$ cat config.mk
export PLATFORM = asap7
export DESIGN_NAME = uart_rx_engine_flat
export DESIGN_NICKNAME = d
export VERILOG_FILES = /design/src/rtl/uart_rx_engine_if.sv /design/src/rtl/uart_rx_engine.sv /design/src/flat_wrapper.sv
export SDC_FILE = /design/constraint.sdc
export NUM_CORES = 1
export LEC_CHECK = 0
export BUFFER_PORTS_ARGS = -buffer_cell BUFx2_ASAP7_75t_R
export CAP_MARGIN = 20
export CORE_UTILIZATION = 50
export CORNER = TC
export CTS_CLUSTER_SIZE = 24
export DETAILED_ROUTE_END_ITERATION = 6
export PLACE_DENSITY = 0.68
export SLEW_MARGIN = 20
export SYNTH_ARGS = -nofsm -noshare
export SYNTH_HDL_FRONTEND = slang
export SYNTH_SLANG_ARGS = --single-unit
$ cat constraint.sdc
# times in ps, capacitances in fF
create_clock -name PCLK -period 700 [get_ports PCLK]
set_input_delay 140 -clock PCLK [delete_from_list [all_inputs] [get_ports PCLK]]
set_output_delay 140 -clock PCLK [all_outputs]
set_load 5 [all_outputs]
$ cat src/rtl/uart_rx_engine_if.sv
// Register-file side of the UART receive engine: line control, FIFO pop, FIFO head and status.
// master = register file, slave = receive engine.
interface uart_rx_engine_if #(
  parameter int unsigned FIFO_DEPTH = 16
);
  logic [7:0]                  LCR;
  logic                        pop_rx_fifo;
  logic                        rx_idle;
  logic [10:0]                 rx_fifo_out;
  logic [$clog2(FIFO_DEPTH):0] rx_fifo_count;
  logic                        push_rx_fifo;
  logic                        rx_fifo_empty;
  logic                        rx_fifo_full;
  logic                        rx_overrun;
  logic                        parity_error;
  logic                        framing_error;
  logic                        break_error;

  modport master (
    output LCR, pop_rx_fifo,
    input  rx_idle, rx_fifo_out, rx_fifo_count, push_rx_fifo, rx_fifo_empty, rx_fifo_full,
    input  rx_overrun, parity_error, framing_error, break_error
  );

  modport slave (
    input  LCR, pop_rx_fifo,
    output rx_idle, rx_fifo_out, rx_fifo_count, push_rx_fifo, rx_fifo_empty, rx_fifo_full,
    output rx_overrun, parity_error, framing_error, break_error
  );
endinterface

$ cat src/rtl/uart_rx_engine.sv
// 16550-style UART receiver: synchronises and oversamples RXD, deframes 5-8 bit characters with
// optional parity, and queues {BI, FE, PE, data} entries in a character FIFO.
module uart_rx_engine #(
  parameter int unsigned FIFO_DEPTH = 16,
  parameter int unsigned OVERSAMPLE = 16
) (
  input  logic            PCLK,
  input  logic            PRESETn,
  input  logic            RXD,
  input  logic            enable,
  uart_rx_engine_if.slave bus
);
  localparam int unsigned CntW   = $clog2(OVERSAMPLE);
  localparam int unsigned AddrW  = $clog2(FIFO_DEPTH);
  localparam int unsigned CountW = AddrW + 1;
  localparam logic [CntW-1:0] CntHalf = CntW'(OVERSAMPLE / 2 - 1);
  localparam logic [CntW-1:0] CntFull = CntW'(OVERSAMPLE - 1);

  typedef enum logic [2:0] {StIdle, StStart, StData, StParity, StStop} state_e;

  state_e            state_q, state_d;
  logic [CntW-1:0]   cnt_q, cnt_d;
  logic [2:0]        bit_q, bit_d;
  logic [7:0]        data_q, data_d;
  logic [5:0]        lcr_q, lcr_d;
  logic              par_bit_q, par_bit_d;
  logic              pe_q, pe_d;
  logic              armed_q, armed_d;
  logic              push_q, push_d;
  logic [10:0]       entry_q, entry_d;
  logic              rx_meta_q, rxs;
  logic              exp_par, bi;

  logic [10:0]       mem_q [FIFO_DEPTH];
  logic [AddrW-1:0]  wptr_q, rptr_q;
  logic [CountW-1:0] count_q;
  logic              empty, full, do_pop, do_push;
  logic              unused_lcr_hi;

  assign unused_lcr_hi = ^bus.LCR[7:6];

  always_ff @(posedge PCLK or negedge PRESETn) begin
    if (!PRESETn) begin
      rx_meta_q <= 1'b1;
      rxs       <= 1'b1;
    end else begin
      rx_meta_q <= RXD;
      rxs       <= rx_meta_q;
    end
  end

  assign exp_par = lcr_q[5] ? ~lcr_q[4] : (lcr_q[4] ? ^data_q : ~^data_q);
  assign bi      = (data_q == 8'd0) && !rxs && (!par_bit_q || !lcr_q[3]);

  // armed_q marks that rxs has been seen high in IDLE, so a low rxs is a genuine falling edge
  // and a held break produces only one entry.
  always_comb begin
    state_d   = state_q;
    cnt_d     = cnt_q;
    bit_d     = bit_q;
    data_d    = data_q;
    lcr_d     = lcr_q;
    par_bit_d = par_bit_q;
    pe_d      = pe_q;
    armed_d   = armed_q;
    push_d    = 1'b0;
    entry_d   = entry_q;
    unique case (state_q)
      StIdle: begin
        if (rxs) begin
          armed_d = 1'b1;
        end else if (enable && armed_q) begin
          state_d   = StStart;
          cnt_d     = '0;
          lcr_d     = bus.LCR[5:0];
          armed_d   = 1'b0;
          par_bit_d = 1'b0;
          pe_d      = 1'b0;
        end
      end
      StStart: if (enable) begin
        if (cnt_q == CntHalf) begin
          cnt_d   = '0;
          bit_d   = '0;
          data_d  = '0;
          state_d = rxs ? StIdle : StData;
        end else begin
          cnt_d = cnt_q + 1'b1;
        end
      end
      StData: if (enable) begin
        if (cnt_q == CntFull) begin
          cnt_d         = '0;
          data_d[bit_q] = rxs;
          if (bit_q == 3'd4 + {1'b0, lcr_q[1:0]}) begin
            state_d = lcr_q[3] ? StParity : StStop;
          end else begin
            bit_d = bit_q + 3'd1;
          end
        end else begin
          cnt_d = cnt_q + 1'b1;
        end
      end
      StParity: if (enable) begin
        if (cnt_q == CntFull) begin
          cnt_d     = '0;
          par_bit_d = rxs;
          pe_d      = rxs != exp_par;
          state_d   = StStop;
        end else begin
          cnt_d = cnt_q + 1'b1;
        end
      end
      StStop: if (enable) begin
        if (cnt_q == CntFull) begin
          cnt_d   = '0;
          push_d  = 1'b1;
          entry_d = {bi, !rxs, pe_q, data_q};
          armed_d = rxs;
          state_d = StIdle;
        end else begin
          cnt_d = cnt_q + 1'b1;
        end
      end
      default: state_d = StIdle;
    endcase
  end

  always_ff @(posedge PCLK or negedge PRESETn) begin
    if (!PRESETn) begin
      state_q   <= StIdle;
      cnt_q     <= '0;
      bit_q     <= '0;
      data_q    <= '0;
      lcr_q     <= '0;
      par_bit_q <= 1'b0;
      pe_q      <= 1'b0;
      armed_q   <= 1'b1;
      push_q    <= 1'b0;
      entry_q   <= '0;
    end else begin
      state_q   <= state_d;
      cnt_q     <= cnt_d;
      bit_q     <= bit_d;
      data_q    <= data_d;
      lcr_q     <= lcr_d;
      par_bit_q <= par_bit_d;
      pe_q      <= pe_d;
      armed_q   <= armed_d;
      push_q    <= push_d;
      entry_q   <= entry_d;
    end
  end

  assign empty   = count_q == '0;
  assign full    = count_q == CountW'(FIFO_DEPTH);
  assign do_pop  = bus.pop_rx_fifo && !empty;
  assign do_push = push_q && (!full || do_pop);

  always_ff @(posedge PCLK or negedge PRESETn) begin
    if (!PRESETn) begin
      wptr_q  <= '0;
      rptr_q  <= '0;
      count_q <= '0;
    end else begin
      if (do_push) wptr_q <= wptr_q + 1'b1;
      if (do_pop)  rptr_q <= rptr_q + 1'b1;
      if (do_push && !do_pop)      count_q <= count_q + 1'b1;
      else if (do_pop && !do_push) count_q <= count_q - 1'b1;
    end
  end

  always_ff @(posedge PCLK) begin
    if (do_push) mem_q[wptr_q] <= entry_q;
  end

  assign bus.rx_idle       = state_q == StIdle;
  assign bus.rx_fifo_out   = empty ? 11'd0 : mem_q[rptr_q];
  assign bus.rx_fifo_count = count_q;
  assign bus.push_rx_fifo  = push_q;
  assign bus.rx_fifo_empty = empty;
  assign bus.rx_fifo_full  = full;
  assign bus.rx_overrun    = push_q && full && !do_pop;
  assign bus.parity_error  = bus.rx_fifo_out[8] && !empty;
  assign bus.framing_error = bus.rx_fifo_out[9] && !empty;
  assign bus.break_error   = bus.rx_fifo_out[10] && !empty;
endmodule

$ cat src/flat_wrapper.sv
// flat-port wrapper written by rule: the top's interface ports become plain ports
module uart_rx_engine_flat 
#(
  parameter int unsigned FIFO_DEPTH = 16,
  parameter int unsigned OVERSAMPLE = 16
)
  (PCLK, PRESETn, RXD, enable, bus_LCR, bus_pop_rx_fifo, bus_rx_idle, bus_rx_fifo_out, bus_rx_fifo_count, bus_push_rx_fifo, bus_rx_fifo_empty, bus_rx_fifo_full, bus_rx_overrun, bus_parity_error, bus_framing_error, bus_break_error);
  uart_rx_engine_if #(.FIFO_DEPTH(FIFO_DEPTH)) bus_i ();
  input  logic PCLK;
  input  logic PRESETn;
  input  logic RXD;
  input  logic enable;
  input wire logic [$bits(bus_i.LCR)-1:0] bus_LCR;
  input wire logic [$bits(bus_i.pop_rx_fifo)-1:0] bus_pop_rx_fifo;
  output wire logic [$bits(bus_i.rx_idle)-1:0] bus_rx_idle;
  output wire logic [$bits(bus_i.rx_fifo_out)-1:0] bus_rx_fifo_out;
  output wire logic [$bits(bus_i.rx_fifo_count)-1:0] bus_rx_fifo_count;
  output wire logic [$bits(bus_i.push_rx_fifo)-1:0] bus_push_rx_fifo;
  output wire logic [$bits(bus_i.rx_fifo_empty)-1:0] bus_rx_fifo_empty;
  output wire logic [$bits(bus_i.rx_fifo_full)-1:0] bus_rx_fifo_full;
  output wire logic [$bits(bus_i.rx_overrun)-1:0] bus_rx_overrun;
  output wire logic [$bits(bus_i.parity_error)-1:0] bus_parity_error;
  output wire logic [$bits(bus_i.framing_error)-1:0] bus_framing_error;
  output wire logic [$bits(bus_i.break_error)-1:0] bus_break_error;
  assign bus_i.LCR = bus_LCR;
  assign bus_i.pop_rx_fifo = bus_pop_rx_fifo;
  assign bus_rx_idle = bus_i.rx_idle;
  assign bus_rx_fifo_out = bus_i.rx_fifo_out;
  assign bus_rx_fifo_count = bus_i.rx_fifo_count;
  assign bus_push_rx_fifo = bus_i.push_rx_fifo;
  assign bus_rx_fifo_empty = bus_i.rx_fifo_empty;
  assign bus_rx_fifo_full = bus_i.rx_fifo_full;
  assign bus_rx_overrun = bus_i.rx_overrun;
  assign bus_parity_error = bus_i.parity_error;
  assign bus_framing_error = bus_i.framing_error;
  assign bus_break_error = bus_i.break_error;
  uart_rx_engine #(.FIFO_DEPTH(FIFO_DEPTH), .OVERSAMPLE(OVERSAMPLE)) u_core (.PCLK(PCLK), .PRESETn(PRESETn), .RXD(RXD), .enable(enable), .bus(bus_i));
endmodule
# ---- Word-level counts from Yosys, hierarchy flattened
# Memories as Yosys holds them, arrays and structs flattened.
# Index checks and enable logic that the tools add are counted.
dict set report totals {
  mem_bits_rw 176
  input_bits 13
  memories 1
  reg_bits 54
}
dict set report classes {
  n_mux 55
  order_cmp 2
  addsub 7
  bitwise 2
  reduce_logical 41
  eq_ne 23
}
# name words width read_ports rd_clocked_by_memory_dff write_ports line
set memory_table {}
lappend memory_table {u_core.mem_q 16 11 1 0 1 uart_rx_engine.sv:34} ;# logic [10:0] mem_q [FIFO_DEPTH];
# op n
set ops {}
lappend ops {{3-bit two-way mux} 17}
lappend ops {{8-bit two-way mux} 4}
lappend ops {{4-bit two-way mux} 6}
lappend ops {{8-bit one-hot mux with 2 select lines} 1}
lappend ops {{1-bit two-way mux} 15}
lappend ops {{3-bit one-hot mux with 5 select lines} 1}
lappend ops {{5-bit AND reduction} 3}
lappend ops {{2-bit by 1-bit != test with 1-bit output (second input constant)} 7}
lappend ops {{1-bit logical AND} 13}
lappend ops {{4-bit by 1-bit adder with 4-bit output (second input constant)} 3}
lappend ops {{2-bit != test (second input constant)} 6}
lappend ops {{4-bit one-hot mux with 3 select lines} 1}
lappend ops {{11-bit two-way mux} 1}
lappend ops {{11-bit AND reduction} 1}
lappend ops {{5-bit two-way mux} 2}
lappend ops {{8-bit bitwise mux} 1}
lappend ops {{8-bit logical NOT} 1}
lappend ops {{2-bit nonzero test} 4}
lappend ops {{8-bit XNOR reduction} 1}
lappend ops {{8-bit XOR reduction} 1}
lappend ops {{1-bit logical NOT} 7}
lappend ops {{3-bit by 2-bit == test with 1-bit output (second input constant)} 2}
lappend ops {{1-bit one-hot mux with 2 select lines} 3}
lappend ops {{3-bit one-hot mux with 2 select lines} 1}
lappend ops {{25 further kinds} 28}

# ---- Depth between registers and ports, before layout
# Gate-level depths: netlist of the first run.
dict set report depth {
  word_depth 9
  mapped_depth 9
}

# ---- Worst setup path before layout of the first run
# OpenSTA, ideal clock, no wires.
dict set report synth_timing {
  path_kind {register -> output}
  startpoint {reg u_core.rptr_q[0]}
  endpoint {out bus_rx_fifo_out[8]}
  t_required_ps 560.0
  arrival_time_ps 286.2
  path_stages_with_launch 10
  path_slack_ps 273.8
  cell_sequence {DFFASRHQNx1 > BUFx3 > BUFx4f > BUFx3 > NAND2x1 > OA211x2 > OR3x1 > AND3x1 > OA21x2 > BUFx2}
}
dict set report synth_via {
  elab_chain_cells 2
}
# element line
set synth_rtl {}
lappend synth_rtl {{start: declaration} uart_rx_engine.sv:35} ;# logic [AddrW-1:0] wptr_q, rptr_q;
lappend synth_rtl {{start signal: assignment} uart_rx_engine.sv:167} ;# if (do_pop) rptr_q <= rptr_q + 1'b1;
lappend synth_rtl {{memory read 16 x 11 bit} n/a}
lappend synth_rtl {{11-bit two-way mux} uart_rx_engine.sv:178} ;# assign bus.rx_fifo_out = empty ? 11'd0 : mem_q[rptr_q];
lappend synth_rtl {{end: declaration} flat_wrapper.sv:16} ;# output wire logic [$bits(bus_i.rx_fifo_out)-1:0] bus_rx_fifo_out;
# No other way between the ends.

# ---- Worst setup path after layout of the first run
dict set report layout_timing {
  startpoint {reg u_core.rptr_q[0]}
  endpoint {out bus_framing_error}
}
dict set report layout_via {
  elab_chain_cells 3
}
# element line
set layout_rtl {}
lappend layout_rtl {{memory read 16 x 11 bit} n/a}
lappend layout_rtl {{11-bit two-way mux} uart_rx_engine.sv:178}
lappend layout_rtl {{1-bit logical AND} uart_rx_engine.sv:185} ;# assign bus.framing_error = bus.rx_fifo_out[9] && !empty;
lappend layout_rtl {{end: declaration} flat_wrapper.sv:23} ;# output wire logic [$bits(bus_i.framing_error)-1:0] bus_framing_error;
# No other way between the ends.

==> results.sh, run 1 <==
export IMPL_status="finished clean"
export IMPL_nFillCells=1783
export IMPL_fp_dieArea_sq_um=418
export IMPL_crit_path_end_kind="output pin"
export IMPL_hold_end="u_core.rx_meta_q$_DFF_PN1_"
export IMPL_clockBufferDepth=3
export IMPL_synth_top_area_cell="DFFHQNx1"
export IMPL_fin_setup_tns_ps=0
export IMPL_core_sq_um=332
export IMPL_crit_fanout=28
export IMPL_place_area_sq_um=172
export IMPL_stdcell_count=1480
export IMPL_start_util_pct=51.2
export IMPL_grt_usage_pct=9.42
export IMPL_hold_viol=0
export IMPL_grt_overflow_total=0
export IMPL_cts_tree="built"
export IMPL_grt_pass1_wl_microns=5040
export IMPL_whs_ps=41.5
export IMPL_synth_fa_ha_area_share_pct=0.197
export IMPL_first_global_vias=9718
export IMPL_crit_type="flip-flop to output pin"
export IMPL_synth_ff_type="DFFHQNx1"
export IMPL_worst_pin_slew_ps=217
export IMPL_avgSynthCellArea_sq_um=0.131
export IMPL_fp_row_count=67
export IMPL_wl_per_cell_microns=2.19
export IMPL_drc_errors=0
export IMPL_drtAntennaViolNets=0
export IMPL_slew_headroom_pct=32.2
export IMPL_report_final_slew_viol_count=0
export IMPL_whs_path_depth=1
export IMPL_syn_inst=1295
export IMPL_holdBufCountCts=0
export IMPL_drtIter0Drc=235
export IMPL_n_antenna_cell=0
export IMPL_drive_above_1_share_pct=34.1
export IMPL_synth_comb_area_leader="simple AND/OR/NAND/NOR gates"
export IMPL_hold_start="RXD"
export IMPL_cts_root_buffer="BUFx4"
export IMPL_peakVddDrop_v=0.00209
export IMPL_grt_max_degree=47
export IMPL_via_count=11003
export IMPL_async_flop_share_pct=23.1
export IMPL_final_area_sq_um=179
export IMPL_netlist_area_sq_um=170
export IMPL_ys_ff_latch=229
export IMPL_synth_compound_area_share_pct=23.2
export IMPL_reg2reg_depth=5
export IMPL_wl_microns=3240
export IMPL_fp_dieW_microns=20.4
export IMPL_clock_sinks=229
export IMPL_place_congestion=0.543
export IMPL_maxClockFrequency_mhz=1600
export IMPL_synth_simple_area_share_pct=24.6
export IMPL_placedCellCount=1428
export IMPL_worst_setup_path_start_kind="flip-flop"
export IMPL_dp_hpwl_microns=2120
export IMPL_finalSetupViolations=0
export IMPL_synth_seq_area_share_pct=42.0
export IMPL_min_period_ps=624
export IMPL_synth_xor_xnor_area_share_pct=2.08
export IMPL_leakage_uw=0.162
export IMPL_worstPathRequired_ps=560
export IMPL_die_h_microns=20.4
export IMPL_cts_resized_gates=0
export IMPL_cts_buffers=28
export IMPL_reg2reg_to="u_core.mem_q[13][9]$_DFFE_PP_"
export IMPL_synthTopCellsByCount="196 x NAND2x1, 176 x DFFHQNx1, 122 x INVx1, 120 x OA21x2, 104 x AND2x2"
export IMPL_synth_most_common_cell="NAND2x1"
export IMPL_synth_top_area_share_pct=30.2
export IMPL_finClkSkew_ps=6.91
export IMPL_layout_nets=1338
export IMPL_synth_cell_type_count=42
export IMPL_rsz0062_at_grt="false"
export IMPL_r2r_start="u_core.bus.rx_fifo_count[2]$_DFFE_PN0P_"
export IMPL_maxCapViolations=0
export IMPL_rrSetupSlack_ps=333
export IMPL_crit_arrival_ps=484
export IMPL_insertion_delay_ps=100
export IMPL_hp_class="input port to flip-flop"
export IMPL_viasPerCell=7.43
export IMPL_first_pass_iters=3
export IMPL_ys_warn_count=1
export IMPL_path_clk_slew_ps=16
export IMPL_cts_htree_levels=1
export IMPL_synthTopCellsByArea="DFFHQNx1 30%, DFFASRHQNx1 12%, NAND2x1 10%"
export IMPL_p_per_area_nw_per_um2=7770
export IMPL_cts_setup_buffers=0
export IMPL_fin_crit_sh_pct=89.1
export IMPL_post_route_util_pct=54.0
export IMPL_syn_to_final_growth_pct=5.53
export IMPL_setup_worst_path_start="u_core.rptr_q[0]$_DFFE_PN0P_"
export IMPL_io_pins=37
export IMPL_port_buffers=33
[cells by family (layout without fill, tap and decap cells)]
group	Yosys count	count (layout)
and+or+nand+nor	465	465
AOI/OAI and AO/OA	355	355
DFF	229	229
buffers and inverters	221	220
xor gates and xnor gates	22	22
adders and majority gates	2	2
other	1	53
[sequential cells by signal, summed over array words and instances, names as in the netlist]
signal,cells
u_core.cnt_q,4
u_core.rx_meta_q,1
u_core.rxs,1
u_core.pe_q,1
u_core.par_bit_q,1
u_core.rptr_q,4
u_core.armed_q,1
u_core.bit_q,3
u_core.bus.push_rx_fifo,1
u_core.mem_q,176
u_core.state_q,3
u_core.lcr_q,5
u_core.data_q,8
u_core.entry_q,11
u_core.wptr_q,4
u_core.bus.rx_fifo_count,5
[power breakdown]
group | internal (uW) | switching (uW) | leakage (uW)
clock | 200 | 141 | 0.0101
combinational | 273 | 310 | 0.105
sequential | 415 | 54.1 | 0.0472
total | 888 | 506 | 0.162
[worst max-delay path, stage by stage, from the launching register on]
cell	delay [ps]
DFFASRHQNx1	138
BUFx3	75
NAND2x1	14
OA211x2	39
OR3x1	35
AND3x1	20
OA21x2	28
BUFx2	29
[routing by layer]
layer | wire [microns] | global-route usage, % | vias to the layer above | share of wire (%)
M7 | 0 | 0 | - | 0
M6 | 0 | 0 | 0 | 0
M5 | 54 | 1.31 | 0 | 1.7
M4 | 237 | 1.77 | 54 | 7.3
M3 | 1570 | 19.4 | 429 | 49
M2 | 1380 | 23.3 | 6191 | 42
M1 | - | - | 4329 | -
[layout by cell type, fill, tap and decap left out, types with 5 or more instances in the layout]
cell type and instances:
OR2x2 10, AOI21x1 99, BUFx3 7, NOR2x1 11
BUFx2 41, AO32x1 6, AND4x1 21, XNOR2x2 17
BUFx4f 9, AND4x2 5, AND3x1 41, OR3x1 61
OR4x1 6, OA211x2 91, AO21x1 22, INVx1 122
DFFHQNx1 176, AND2x2 104, OAI21x1 7, OA21x2 120
DFFASRHQNx1 53, TIEHIx1 53, BUFx8 26, NAND2x1 196
[how the worst max path moves through the flow]
stage / to / cells after the start
after detailed placement: bus_framing_error / 7
after global placement: bus_framing_error / 7
after CTS: bus_framing_error / 7
after global routing: bus_rx_fifo_out[9] / 7
final: bus_framing_error / 7
after floorplan: bus_rx_fifo_out[8] / 9
[final cells by class]
class	instances	area [sq um]	share of cell area (%)
multi-input combinational	844	85.0	47.4
sequential	229	71.4	39.8
clock buffer	50	7.54	4.20
inverter	126	5.63	3.14
tap	134	3.91	2.18
timing repair buffer	42	3.37	1.88
tie	53	2.32	1.29
clock inverter	2	0.146	0.0813
[stage by stage]
step                setup WS (ps)  power [uW]
floorplan                     274         983
CTS                          70.7        1400
global route                 55.0        1440
global placement              182        1060
finish                       76.2        1390
detailed placement            180        1060
(Power assumes the default switching activity.)
==> inputs of run 2 (changes only) <==
CORE_UTILIZATION = 48   (was 50)
PLACE_DENSITY = 0.66   (was 0.68)
==> results.sh, run 2 (same netlist as run 1, synthesis figures left out) <==
export IMPL_min_period_ps=582
export IMPL_fp_dieArea_sq_um=433
export IMPL_regArea_sq_um=71.4
export IMPL_via_count=11136
export IMPL_clock_sinks=229
export IMPL_nFillCells=1833
export IMPL_fp_row_count=69
export IMPL_maxCapViolations=0
export IMPL_fin_crit_sh_pct=83.2
export IMPL_drive_above_1_share_pct=34.0
export IMPL_reg_largest_list="u_core.mem_q: 176 flops, u_core.entry_q: 11 flops, u_core.data_q: 8 flops"
export IMPL_worst_setup_path_start_kind="flip-flop"
export IMPL_hp_class="input port to flip-flop"
export IMPL_holdBufCountCts=0
export IMPL_io_pins=37
export IMPL_status="finished clean"
export IMPL_cts_root_buffer="BUFx4"
export IMPL_worstPathRequired_ps=560
export IMPL_core_sq_um=349
export IMPL_p_per_area_nw_per_um2=7700
export IMPL_r2r_start="u_core.bus.rx_fifo_count[2]$_DFFE_PN0P_"
export IMPL_crit_path_end_kind="output pin"
export IMPL_placedCellCount=1429
export IMPL_mostFrequentLayoutCell="NAND2x1"
export IMPL_crit_fanout=27
export IMPL_slew_headroom_pct=36.0
export IMPL_clockBufferDepth=3
export IMPL_largest_reg_flops=176
export IMPL_top_register="u_core.mem_q"
export IMPL_report_final_slew_viol_count=0
export IMPL_first_pass_iters=4
export IMPL_leakage_uw=0.161
export IMPL_stdcell_count=1483
export IMPL_reg2reg_to="u_core.mem_q[13][4]$_DFFE_PP_"
export IMPL_cts_tree="built"
export IMPL_start_util_pct=48.7
export IMPL_wl_microns=3350
export IMPL_multi_input_area_sq_um=85.0
export IMPL_critPathMaxStageDelay_ps=61
export IMPL_intPower_uw=869
export IMPL_drc_errors=0
export IMPL_crit_slowest_cell="DFFASRHQNx1"
export IMPL_die_h_microns=20.8
export IMPL_place_area_sq_um=171
export IMPL_finalSetupViolations=0
export IMPL_place_congestion=0.575
export IMPL_path_clk_slew_ps=17
export IMPL_cts_resized_gates=0
export IMPL_crit_type="flip-flop to output pin"
export IMPL_insertion_delay_ps=103
export IMPL_whs_path_depth=1
export IMPL_p_clk_share_pct=23.7
export IMPL_dp_hpwl_microns=2130
export IMPL_crit_path_cell_trace="INVx1, BUFx3, OA211x2, OR3x1, AND3x1, OA21x2, BUFx2"
export IMPL_seq_power_share_pct=33.6
export IMPL_hold_end="u_core.rx_meta_q$_DFF_PN1_"
export IMPL_hold_viol=0
export IMPL_grt_max_degree=97
export IMPL_syn_to_final_growth_pct=5.18
export IMPL_grt_overflow_total=0
export IMPL_grt_usage_pct=9.23
export IMPL_viasPerCell=7.51
export IMPL_peakVddDrop_v=0.00515
export IMPL_hold_start="RXD"
export IMPL_port_buffers=33
export IMPL_rsz0062_at_grt="false"
export IMPL_layout_nets=1336
export IMPL_rrSetupSlack_ps=340
export IMPL_wl_per_cell_microns=2.26
export IMPL_p_switching_uw=507
export IMPL_final_cell_mix="196 x NAND2x1, 176 x DFFHQNx1, 123 x INVx1"
export IMPL_fin_setup_tns_ps=0
export IMPL_reg2reg_depth=5
export IMPL_cts_htree_levels=1
export IMPL_fp_dieW_microns=20.8
export IMPL_power_share_combinational_pct=42.6
export IMPL_final_area_sq_um=179
export IMPL_crit_arrival_ps=442
export IMPL_swShare_pct=36.8
export IMPL_worst_pin_slew_ps=205
export IMPL_maxClockFrequency_mhz=1720
export IMPL_whs_ps=38.7
export IMPL_cts_buffers=29
export IMPL_finClkSkew_ps=8.44
export IMPL_grt_pass1_wl_microns=5170
export IMPL_cts_setup_buffers=0
export IMPL_n_antenna_cell=0
export IMPL_first_global_vias=9806
export IMPL_power_total_uw=1380
export IMPL_drtAntennaViolNets=0
export IMPL_drtIter0Drc=327
[run 2: changes by cell type in the layout (fill, tap and decap cells not counted), sizes merged]
cell,change
BUF,-1
[run 2: critical path, delay by kind of cell, from the launching register on]
kind | cells | cell delay (ps)
buffers and inverters | 3 | 136
AND/OR/NAND/NOR | 2 | 57
flip-flops | 1 | 61
AO/OA/AOI/OAI | 2 | 81
[run 2: layer usage]
layer | vias up | part of all wire (%) | wire, microns | track usage [%]
M7 | - | 0 | 0 | 0
M6 | 0 | 0 | 0 | 0
M5 | 0 | 2.3 | 77 | 1.69
M4 | 64 | 8.3 | 278 | 2.00
M3 | 515 | 47 | 1580 | 18.1
M2 | 6231 | 42 | 1420 | 23.2
M1 | 4326 | - | - | -
[run 2: worst max-delay path by stage]
stage	startpoint	end	slack [ps]	depth (start not counted)
6_report	u_core.rptr_q[1]$_DFFE_PN0P_	bus_break_error	118	7
3_5_place_dp	u_core.rptr_q[1]$_DFFE_PN0P_	bus_break_error	227	7
3_3_place_gp	u_core.rptr_q[1]$_DFFE_PN0P_	bus_break_error	230	7
2_1_floorplan	u_core.rptr_q[0]$_DFFE_PN0P_	bus_rx_fifo_out[8]	274	9
5_1_grt	u_core.rptr_q[1]$_DFFE_PN0P_	bus_rx_fifo_out[10]	104	7
4_1_cts	u_core.rptr_q[1]$_DFFE_PN0P_	bus_break_error	118	7
[run 2: area by class of cell]
cell class                 instances  share of cell area, %
timing repair buffer              39                   1.70
sequential                       229                   39.9
clock buffer                      52                   4.01
clock inverter                     2                 0.0652
tie                               53                   1.30
tap                              138                   2.25
multi-input combinational        844                   47.6
inverter                         126                   3.15
[run 2: stage by stage]
stage | setup WS [ps] | util (%)
finish | 118 | 51.2
global route | 104 | 51.2
CTS | 118 | 51.2
detailed placement | 227 | 49.1
global placement | 230 | 49.1
floorplan | 274 | -
[run 2: power by group through the flow]
stage               Sequential [uW]  Clock (uW)  Combinational, uW
CTS                             463         330                588
floorplan                       455           0                528
global placement                474           0                585
global route                    465         344                611
detailed placement              474           0                587
finish                          463         326                587
